### config.mk
export PLATFORM = asap7
export DESIGN_NAME = alu_issue_fifo
export DESIGN_NICKNAME = d
export VERILOG_FILES = /design/src/rtl/alu_issue_fifo.sv
export SDC_FILE = /design/constraint.sdc
export NUM_CORES = 1
export LEC_CHECK = 0
export ABC_AREA = 1
export BUFFER_PORTS_ARGS = -buffer_cell BUFx4_ASAP7_75t_R
export CORE_UTILIZATION = 54
export CORNER = BC
export CTS_CLUSTER_SIZE = 25
export DETAILED_ROUTE_END_ITERATION = 7
export PLACE_DENSITY = 0.79
export SLEW_MARGIN = 30
export SYNTH_ARGS = -nofsm -noshare
export SYNTH_HDL_FRONTEND = slang
export SYNTH_SLANG_ARGS = --single-unit
### constraint.sdc
# times in ps, capacitances in fF
create_clock -name clk -period 240 [get_ports clk]
set_input_delay 36 -clock clk [delete_from_list [all_inputs] [get_ports clk]]
set_output_delay 36 -clock clk [all_outputs]
set_load 2 [all_outputs]
### src/rtl/alu_issue_fifo.sv
// ALU issue queue: operand/op/tag FIFO with valid/ready on both sides.
// Optional same-cycle empty bypass enabled by defining ALU_ISSUE_BYPASS_EN.
module alu_issue_fifo #(
    parameter int DATA_WIDTH = 32,
    parameter int DEPTH      = 4,
    parameter int TAG_WIDTH  = 6
) (
    input  logic                    clk,
    input  logic                    rst,
    input  logic                    flush,
    input  logic                    in_valid,
    output logic                    in_ready,
    input  logic [DATA_WIDTH-1:0]   in_op1,
    input  logic [DATA_WIDTH-1:0]   in_op2,
    input  logic [3:0]              in_opsel,
    input  logic [4:0]              in_shamt,
    input  logic [TAG_WIDTH-1:0]    in_tag,
    output logic                    out_valid,
    input  logic                    out_ready,
    output logic [DATA_WIDTH-1:0]   out_op1,
    output logic [DATA_WIDTH-1:0]   out_op2,
    output logic [3:0]              out_opsel,
    output logic [4:0]              out_shamt,
    output logic [TAG_WIDTH-1:0]    out_tag,
    output logic                    out_illegal,
    output logic [$clog2(DEPTH):0]  count
);

    localparam int AW = $clog2(DEPTH);
    localparam int CW = AW + 1;
    localparam logic [CW-1:0] FULL = CW'(DEPTH);

    logic [DATA_WIDTH-1:0] mem_op1   [DEPTH];
    logic [DATA_WIDTH-1:0] mem_op2   [DEPTH];
    logic [3:0]            mem_opsel [DEPTH];
    logic [4:0]            mem_shamt [DEPTH];
    logic [TAG_WIDTH-1:0]  mem_tag   [DEPTH];

    logic [AW-1:0] wr_ptr;
    logic [AW-1:0] rd_ptr;
    logic          stored_valid;
    logic          bypass;
    logic          do_push;
    logic          do_pop;
    logic [3:0]    head_opsel;

    assign stored_valid = (count != '0);
    assign in_ready     = (count < FULL) && !flush && !rst;

`ifdef ALU_ISSUE_BYPASS_EN
    assign bypass = (count == '0) && !flush && !rst && in_valid && out_ready;
`else
    assign bypass = 1'b0;
`endif

    assign out_valid = stored_valid || bypass;
    assign do_push   = in_valid && in_ready && !bypass;
    assign do_pop    = stored_valid && out_ready && !flush;

    always_comb begin
        out_op1    = '0;
        out_op2    = '0;
        out_opsel  = '0;
        out_shamt  = '0;
        out_tag    = '0;
        head_opsel = '0;
        if (bypass) begin
            out_op1    = in_op1;
            out_op2    = in_op2;
            out_opsel  = in_opsel;
            out_shamt  = in_shamt;
            out_tag    = in_tag;
            head_opsel = in_opsel;
        end else if (stored_valid) begin
            out_op1    = mem_op1[rd_ptr];
            out_op2    = mem_op2[rd_ptr];
            out_opsel  = mem_opsel[rd_ptr];
            out_shamt  = mem_shamt[rd_ptr];
            out_tag    = mem_tag[rd_ptr];
            head_opsel = mem_opsel[rd_ptr];
        end
    end

    // Codes 1001..1110 are reserved; they travel through but get flagged.
    assign out_illegal = out_valid &&
                         (head_opsel >= 4'd9) && (head_opsel <= 4'd14);

    // Entry storage carries no reset; only pointers and count do.
    always_ff @(posedge clk) begin
        if (do_push) begin
            mem_op1[wr_ptr]   <= in_op1;
            mem_op2[wr_ptr]   <= in_op2;
            mem_opsel[wr_ptr] <= in_opsel;
            mem_shamt[wr_ptr] <= in_shamt;
            mem_tag[wr_ptr]   <= in_tag;
        end
    end

    always_ff @(posedge clk or posedge rst) begin
        if (rst) begin
            wr_ptr <= '0;
            rd_ptr <= '0;
            count  <= '0;
        end else if (flush) begin
            wr_ptr <= '0;
            rd_ptr <= '0;
            count  <= '0;
        end else begin
            if (do_push)
                wr_ptr <= wr_ptr + 1'b1;
            if (do_pop)
                rd_ptr <= rd_ptr + 1'b1;
            unique case ({do_push, do_pop})
                2'b10:   count <= count + 1'b1;
                2'b01:   count <= count - 1'b1;
                default: count <= count;
            endcase
        end
    end

endmodule
==> results of run 1 <==
==> sequential cells by signal, summed over array words and instances (netlist names) <==
name and count:
mem_tag 24, count 3, mem_opsel 16, mem_op1 128
mem_shamt 20, mem_op2 128, rd_ptr 2, wr_ptr 2
==> power groups by stage <==
stage | clock network, µW | registers [µW] | logic (µW)
detailed placement | 0 | 3490 | 4200
global route | 1900 | 3450 | 4930
CTS | 1830 | 3420 | 4640
finish | 1830 | 3420 | 4730
floorplan | 0 | 3440 | 3070
global placement | 0 | 3480 | 4180
==> what timing repair did <==
| item | in CTS | in global routing |
|---|---|---|
| gates resized for setup | 96 | 69 |
| hold buffers | 162 | 0 |
| setup endpoints to repair | 81 | 81 |
| pin swaps | 16 | 49 |
| setup buffers | 16 | 5 |
| cloned | 18 | 3 |
| endpoints found under the hold margin | 328 | 0 |
==> cells in the mapped netlist, drive strengths merged <==
library cell and n:
INV 20, FA 1, AND4 1, NOR3 1, NOR2 27, DFFHQN 316, NAND3 4, AND2 3
DFFASRHQN 7, AOI21 84, AO21 304, OAI21 17, NAND2 336, OA21 314, BUF 131, XNOR2 1
AND3 2, TIEHI 1
==> layout make-up <==
type,count,area (µm²)
repair buffers,437,46.3
tie cells,7,0.306
well taps,146,4.26
fillers,1864,128
flip-flops and latches,323,94.8
inverters,20,1.12
clock buffers,66,10.4
multi-input cells,1096,104
==> per-layer routing <==
metal | routed length (µm) | share of wire, %
M2 | 1760 | 38
M3 | 2320 | 50
M4 | 428 | 9.2
M5 | 128 | 2.8
M6 | 0 | 0
M7 | 0 | 0
==> logic make-up (layout without fill, tap and decap cells) <==
kind of cell,after synthesis,in the layout
xor gates and xnor gates,1,1
DFF,323,323
adders and majority gates,1,1
AOI/OAI and AO/OA,719,719
other,1,7
buffers and inverters,151,523
and+or+nand+nor,374,375
==> cells in the final DEF, fill, tap and decap left out, types with 4 or more instances in the layout <==
master       Yosys  final
NAND3x1          4      4
BUFx3           20     35
BUFx4f           4     84
DFFASRHQNx1      7      7
NAND2x1        332    330
DFFHQNx1       316    316
OA21x2         314    314
BUFx12           0      6
BUFx4            0    107
AO21x1         304    304
BUFx6f          17     40
BUFx12f          6     20
NOR2x1          27     25
NAND2x2          4      6
OAI21x1         17     17
BUFx8            0     36
BUFx2           84    170
TIEHIx1          1      7
AOI21x1         84     84
INVx1           17     15
==> worst register-to-register path: cells and delay by family (launching register included) <==
kind / cells / stage delay, ps
AND/OR/NAND/NOR: 3 / 43
buffers and inverters: 3 / 46
adder cells (fa/ha/maj): 1 / 20
AO/OA/AOI/OAI: 3 / 27
XOR/XNOR: 1 / 32
flip-flops: 1 / 49
==> stage by stage <==
step / cell area, µm² / cells / hold WS, ps / util (%)
2_1_floorplan: 213 / 1576 / 31.8 / -
3_3_place_gp: 230 / 1829 / 43.9 / 59.1
3_5_place_dp: 230 / 1829 / 44.0 / 59.1
4_1_cts: 260 / 2091 / 0.113 / 66.7
5_1_grt: 262 / 2095 / 0.733 / 67.2
6_report: 262 / 2095 / 5.49 / 67.2
==> path summary, 6_finish.rpt <==
kind | start | endpoint | cells after the start
setup / recovery | rd_ptr[0] | out_op1[14] | 8
max in group asynchronous | rst | rd_ptr[1] | 5
hold reg to reg | mem_op1[3][8] | mem_op1[3][8] | 2
setup reg to reg | count[1] | count[2] | 11
min in group asynchronous | rst | wr_ptr[0] | 5
hold / removal | flush | wr_ptr[1] | 4
==> run metrics, run 1 <==
TritonCTS clock tree=built; XOR/XNOR Fraction of Synth Area=less than 1%; Starting Density=a little over half; Die H=21.8 µm; final slew viol count=0; post-synthesis simple-gate area fraction=approximately 16%; maxcap violations=0; #FFs+latches synth=323; Peak VDD IR=around 11000 µV; outcome=finished, violations left; M2 Resource Use GR=approximately 27%; setup slack, reg-to-reg=11 ps; Post-DP HPWL=2770 µm; final wirelength=roughly 4600 µm; crit-path cells=BUFx6f > BUFx4f > BUFx12f > BUFx6f > AO21x1 > AO21x1 > AOI21x1 > BUFx4f; Comb pwr share=between 40% and 50%; sw frac=approximately a third; Critical Path RT=204 ps; clock skew=4.37 ps; CTS Buf Count=39; port bufs=approximately 170; Sw Pwr=roughly 3200 µW; failing checks=negative setup slack; max incr delay on CP=roughly 43 ps; type of the tightest min-delay check=primary input to flip-flop; top cells by area, synth=DFFHQNx1 43%, OA21x2 15%, NAND2x1 14%; Compound-Gate Fraction of Synth Area=between 30% and 40%; PD cells=around 38000 nW/µm²; sequential power share=between 30% and 40%; crit path kind=flip-flop to primary output; TritonRoute pass-1 iters=4; average size of a mapped cell=roughly 0.14 µm²; setup TNS=-2949 ps; DRC viols=0; Clock Latency Late Sink=between 70 and 80 ps; 1st-iter DRT viols=between 150 and 200; relative slew slack=roughly three quarters; Tot GR Track Use=between 10% and 20%; post-synthesis sequential area ratio=between 40% and 50%; die width=between 20 and 25 µm; worst slack, placed=roughly 14 ps; Slowest-stage cell, CP=DFFASRHQNx1; DIE AREA=476 µm²; Worst Slack Setup Final=-44.1 ps; Worst-path clk slew=12 ps; RSZ-0062 raised after global routing=true; # rows=73; M4 Use GR=under 10%; share of layout cells above drive strength 1=approximately 43%; first-pass GRT wire length=7390 µm; Max Fclk=about 3.5 GHz; cell count after synthesis=1570; Root Driver=BUFx4; cell family with most CP delay=buffers and inverters; Placer Congestion=about 0.55; CTS Buffer Depth=3; via/cell ratio=approximately 7.4; Area Growth Syn to Fin=23.3%; vias=about 15000; Setup Viol. Count Final=81; leakage power=roughly 0.18 µW; Setup crit end kind=primary output; wire length per cell=2.21 µm; busiest layer in global routing=M2; share of Yosys cell area claimed by the top area cell type=between 40% and 50%; num ports=between 150 and 200; maximum number of pins on one net before global-route repair=35; post-route minimum period=284 ps; Critical path buffers and inverters=5; final hold viol count=0; worst-margin pin slew=approximately 86 ps; post-synth top area cell=DFFHQNx1; Yosys cell types=25; adder-cell share of the synthesized area=less than 1%; vias in the first global route=~15000; CTS H-tree lvls=2; Overflow after GRT=0; Max FO, Critical Path=5; antenna-violating nets left=0; crit path launch type=flip-flop; # nets final=2009; Clk network pwr share=a little under a fifth; Antenna Cells=0; WP data arrival=~250 ps; internal power=approximately 6800 µW; M3 Use GR=approximately a quarter; Final Power=between 9000 and 10000 µW; CORE AREA=roughly 400 µm²; synth warn=1; final cycle utilization of the critical path=118%; largest family of logic cells by synthesized area=compound AO/OA/AOI/OAI gates; synthesized area=212 µm²; clock tree sinks=around 320
(Power assumes the default switching activity.)
==> run 2: changes to the inputs <==
- BUFFER_PORTS_ARGS: -buffer_cell BUFx4_ASAP7_75t_R -> -buffer_cell BUFx2_ASAP7_75t_R
- CORE_UTILIZATION: 54 -> 62
- PLACE_DENSITY: 0.79 -> 0.85
- clock period: 240 -> 335 ps (I/O delays scaled with it)
==> run metrics, run 2 (synthesis gave the netlist of run 1 again) <==
Tot GR Track Use=11.7% (+0.077 points); worst-margin pin slew=182 ps (+96.1 ps); Final Power=6470 µW (-35%); TritonRoute pass-1 iters=4 (unchanged); final hold viol count=0 (unchanged); Setup Viol. Count Final=0 (-100%); die width=20.5 µm (-6.1%); final slew viol count=0 (unchanged); Max Fclk=a little over 3 GHz; post-route minimum period=between 300 and 400 ps; antenna-violating nets left=0 (unchanged); RSZ-0062 raised after global routing=false; maximum number of pins on one net before global-route repair=167 (+380%); Post-DP HPWL=2480 µm (-10%); vias=14700 (-4.9%); Area Growth Syn to Fin=12.3%; outcome=finished, final reports clean; clock skew=4.08 ps (-0.288 ps); # nets final=1871 (-6.9%); most common cell after layout, fill and taps aside=NAND2x1; M3 Use GR=24.2% (+0.25 points); Max FO, Critical Path=83 (+78); Worst-path clk slew=12 ps (about the same); Starting Density=62.6% (+8.1 points); Root Driver=BUFx4; busiest layer in global routing=M2; Die H=20.5 µm (-6.1%); setup TNS=0 ps (+2949 ps); share of layout cells above drive strength 1=38.4% (-4.4 points); PD cells=27100 nW/µm² (-29%); final wirelength=4120 µm (-11%); setup slack, reg-to-reg=50 ps (+39 ps); CTS Buf Count=38 (-2.6%); num ports=169 (unchanged); Critical Path RT=285 ps (+81 ps); TritonCTS clock tree=built; type of the tightest min-delay check=primary input to asynchronous set/reset pin; multi-input logic area=104 µm² (-0.25%); wire length per cell=2.11 µm (-4.5%); Cell Area, Placed=222 µm² (-3.5%); via/cell ratio=7.56 (+2.3%); Overflow after GRT=0 (unchanged); CORE AREA=339 µm² (-13%); DIE AREA=420 µm² (-12%); 1st-iter DRT viols=269 (+41%); first-pass GRT wire length=6570 µm (-11%); Reg2Reg Depth=5 (-6); crit path launch type=flip-flop; # rows=68 (-6.8%); WP data arrival=273 ps (+25 ps); vias in the first global route=13600 (-7.1%); leakage power=0.154 µW (-15%); Antenna Cells=0 (unchanged); M2 Resource Use GR=27.2% (-0.054 points); top flop regs=mem_op1 x128, mem_op2 x128, mem_tag x24; DRC viols=0 (unchanged); CTS H-tree lvls=2 (unchanged); CTS Buffer Depth=3 (unchanged); M4 Use GR=2.98% (-0.13 points); final cycle utilization of the critical path=a little over nine tenths; Setup crit end kind=primary output; relative slew slack=43.1% (-30 points); maxcap violations=0 (unchanged); Clock Latency Late Sink=70 ps (-2 ps); Fillers=1637 (-12%); clock tree sinks=323 (unchanged); Peak VDD IR=6370 µV (-41%); port bufs=168 (unchanged); RR Endpoint=mem_tag[3][3]; Placer Congestion=0.546 (-1.3%); Reg area=94.8 µm² (unchanged); post-route cell area=238 µm² (-8.9%); FF-to-FF Start=count[2]; crit path kind=flip-flop to primary output; most frequent cells in the layout=331 x NAND2x1, 316 x DFFHQNx1, 314 x OA21x2
run 2: what timing repair did:
item | 4_1_cts | 5_1_grt
endpoints found under the setup margin | 36 | 39
pin swaps | 1 | 4
resized for setup | 3 | 4
hold buffers | 81 | 0
hold endpoints to repair | 318 | 0
setup buffers | 0 | 8
cloned | 0 | 1
run 2: area by class of cell:
| type | instances | share of cell area (%) |
|---|---|---|
| repair buffers | 301 | 10.4 |
| well taps | 136 | 1.66 |
| clock inverters | 1 | 0.0428 |
| clock buffers | 66 | 3.80 |
| tie cells | 7 | 0.128 |
| multi-input cells | 1095 | 43.7 |
| inverters | 20 | 0.422 |
| flip-flops and latches | 323 | 39.8 |
run 2: power breakdown:
group          leakage [µW]  internal [µW]  switching, µW
clock network       0.00746            648            514
logic                 0.104           1490           1360
registers            0.0427           2170            285
run 2: worst max-delay path, cell delays in order (launching register included):
cell,delay [ps]
DFFASRHQNx1,47
BUFx8,39
AOI21x1,24
OAI21x1,13
AOI21x1,18
OAI21x1,12
NOR2x1,10
BUFx2,16
run 2: routing by layer:
metal	wire [µm]	vias to the layer above
M1	-	5734
M2	1510	7995
M3	2030	860
M4	442	147
M5	134	0
M6	0	0
M7	0	-
run 2: metrics by stage:
step           hold slack (ps)  instances  worst slack (ps)  util (%)
6_report                  9.22       1949              11.3      70.3
5_1_grt                   5.04       1949              2.37      70.3
4_1_cts                   4.81       1940              2.01      69.9
3_5_place_dp              44.0       1792              62.8      65.5
3_3_place_gp              43.9       1792              66.3      65.5
2_1_floorplan             43.1       1576              94.9         -
run 2: worst max path at each step:
stage	end	slack, ps	startpoint
4_1_cts	out_illegal	2	rd_ptr[0]
2_1_floorplan	count[2]	95	count[2]
5_1_grt	out_illegal	2	rd_ptr[0]
3_3_place_gp	mem_op2[0][19]	66	flush
6_report	out_illegal	11	rd_ptr[1]
3_5_place_dp	mem_op1[0][24]	63	flush
==> run 3: changes to the inputs <==
- ABC_AREA: 1 -> default
==> run metrics, run 3 <==
num ports=169 (unchanged); post-route minimum period=329 ps (+5.41 ps); top cells by area, synth=DFFHQNx1 43%, AO21x1 13%, NOR2x1 9.9%; setup slack, reg-to-reg=87 ps (+37 ps); share of layout cells above drive strength 1=36.6% (-1.8 points); final wirelength=4040 µm (-1.9%); WP data arrival=279 ps (+5 ps); post-synth top area cell=DFFHQNx1; Critical Path RT=285 ps (about the same); synthesized area=214 µm² (+0.71%); most common cell after layout, fill and taps aside=AO21x1; commonest register cell after synthesis=DFFHQNx1; Antenna Cells=0 (unchanged); Yosys cell types=30 (+20%); Critical path buffers and inverters=4 (+2); Overflow after GRT=0 (unchanged); synth warn=1 (unchanged); internal power=3360 µW (-22%); 1st-iter DRT viols=347 (+29%); FF-to-FF Start=count[2]; Clk network pwr share=25.2% (+7.2 points); setup TNS=0 ps (unchanged); antenna-violating nets left=0 (unchanged); Max Fclk=3.04 GHz (-1.6%); Post-DP HPWL=2500 µm (+0.80%); #FFs+latches synth=323 (unchanged); post-synthesis sequential area ratio=44.3% (-0.31 points); first-pass GRT wire length=6450 µm (-1.9%); leakage power=0.157 µW (+1.7%); clock skew=4.61 ps (+0.535 ps); Die H=20.6 µm (+0.32%); post-layout util=70.7% (+0.42 points); final cycle utilization of the critical path=98.2% (+1.6 points); cell family with most CP delay=buffers and inverters; TritonRoute pass-1 iters=4 (unchanged); maximum number of pins on one net before global-route repair=150 (-10%); worst-margin pin slew=142 ps (-40.3 ps); vias in the first global route=13600 (-0.25%); cell count after synthesis=1691 (+7.7%); via/cell ratio=7.17 (-5.2%); Clock Latency Late Sink=69 ps (about the same); Root Driver=BUFx4; die width=20.6 µm (+0.32%); crit path launch type=flip-flop; Post-synth top cells=321 x AO21x1, 316 x DFFHQNx1, 243 x NOR2x1; CTS H-tree lvls=2 (unchanged); crit-path cells=BUFx3 > BUFx6f > BUFx6f > NAND2x1 > OA211x2 > OA21x2 > BUFx2; Setup Viol. Count Final=0 (unchanged); final hold viol count=0 (unchanged); PD cells=19200 nW/µm² (-29%); top flop regs=mem_op1 x128, mem_op2 x128, mem_tag x24; Max FO, Critical Path=47 (-43%); relative slew slack=55.7% (+13 points); CORE AREA=340 µm² (+0.29%); crit path kind=flip-flop to primary output; Worst-path clk slew=12 ps (about the same); Final Power=4630 µW (-28%); DIE AREA=423 µm² (+0.64%); Starting Density=62.9% (+0.26 points); max incr delay on CP=42 ps (-4 ps); Tot GR Track Use=11.2% (-0.54 points); port bufs=168 (unchanged); RR Endpoint=mem_op2[3][11]; Reg2Reg Depth=5 (unchanged); CTS Buffer Depth=3 (unchanged); Worst Hold Path EP=count[2]; RSZ-0062 raised after global routing=true; most frequent cells in the layout=321 x AO21x1, 316 x DFFHQNx1, 265 x BUFx2; Setup crit end kind=primary output; sequential power share=47.4% (+9.5 points); FFs w/ async S/R, synth=2.17% (unchanged); cell repeated most along the worst path=BUFx6f; share of Yosys cell area claimed by the top area cell type=43.1% (-0.30 points); Area Growth Syn to Fin=12.5%; sw frac=27.5% (-5.9 points); average size of a mapped cell=0.126 µm² (-6.5%); Comb pwr share=27.4% (-17 points); Placer Congestion=0.542 (-0.82%); # nets final=1975 (+5.6%); Sw Pwr=1270 µW (-41%); clock tree sinks=323 (unchanged); count leader, synth=AO21x1; final slew viol count=0 (unchanged); CTS Buf Count=38 (unchanged); Worst Slack Setup Final=5.89 ps (-5.41 ps); Slowest-stage cell, CP=DFFASRHQNx1; Hold Crit Depth=3; Critical Path Source=rd_ptr[0]; worst slack, placed=81.1 ps (+18.3 ps); TritonCTS clock tree=built; outcome=finished, final reports clean; wire length per cell=1.97 µm (-6.8%); type of the tightest min-delay check=primary input to flip-flop; Peak VDD IR=4700 µV (-26%); # rows=68 (unchanged); hold slack=4.19 ps (-5.03 ps); worst hold start=flush; vias=14700 (-0.12%); DRC viols=0 (unchanged); maxcap violations=0 (unchanged)
run 3: cell types whose count changed in the layout (fill, tap and decap cells not counted), moves of 13 or more:
cell	delta
INVx1	+148
AND2x2	+82
NOR2x1	+217
OA211x2	+155
OAI21x1	-13
BUFx3	-15
NAND2x1	-189
AO21x1	+17
AOI21x1	-82
OA21x2	-237
run 3: layout make-up:
type / instances / area [µm²]
clock buffer: 66 / 9.14
timing repair buffer: 285 / 23.4
multi-input combinational: 1069 / 102
tap: 136 / 3.97
fill: 1697 / 99.6
sequential: 323 / 94.8
tie: 7 / 0.306
inverter: 166 / 7.32
clock inverter: 1 / 0.0729
run 3: how the worst max path moves through the flow:
stage                     cells after the start             to
after CTS                                     6    out_op2[11]
after global routing                          7    out_op1[23]
after global placement                        6    out_illegal
final                                         7     out_op1[5]
after detailed placement                      7  mem_op2[3][3]
after floorplan                               7     out_op1[0]
run 3: per-layer routing:
metal / share of wire, % / global-route usage (%) / wire length (µm)
M2: 38 / 26.4 / 1540
M7: 0 / 0 / 0
M6: 0 / 0 / 0
M3: 49 / 22.8 / 1980
M4: 9.5 / 2.39 / 385
M5: 3.3 / 2.74 / 132
run 3: power groups by stage:
| stage | clock [µW] | combinational, µW | sequential (µW) |
|---|---|---|---|
| after CTS | 1170 | 1240 | 2190 |
| after global placement | 0 | 1200 | 2230 |
| after global routing | 1220 | 1330 | 2210 |
| after detailed placement | 0 | 1210 | 2230 |
| final | 1170 | 1270 | 2190 |
| after floorplan | 0 | 1030 | 2210 |
run 3: stage by stage:
step                      cell area (µm²)  cells
after global routing                  240   2053
after detailed placement              223   1900
after CTS                             238   2048
final                                 240   2053
after floorplan                       214   1697
after global placement                223   1900
run 3: kinds of logic (layout without fill, tap and decap cells):
| group | after synthesis | count (layout) | synth area share (%) |
|---|---|---|---|
| flip-flops | 323 | 323 | 44.3 |
| adder cells (fa/ha/maj) | 1 | 1 | 0.0955 |
| AO/OA/AOI/OAI | 560 | 560 | 25.7 |
| other | 1 | 7 | 0.0205 |
| AND/OR/NAND/NOR | 503 | 503 | 20.7 |
| XOR/XNOR | 5 | 5 | 0.375 |
| buffers and inverters | 298 | 518 | 8.79 |
run 3: timing repair:
action,4_1_cts,5_1_grt
resized for setup,0,17
endpoints found under the hold margin,249,0
setup buffers,0,2
setup endpoints to repair,0,49
hold buffers,81,0
run 3: worst register-to-register path, delay by kind of cell (launching register included):
family	cells	stage delay, ps
and+or+nand+nor	3	108
DFF	1	72
buffers and inverters	1	46
AOI/OAI and AO/OA	1	17
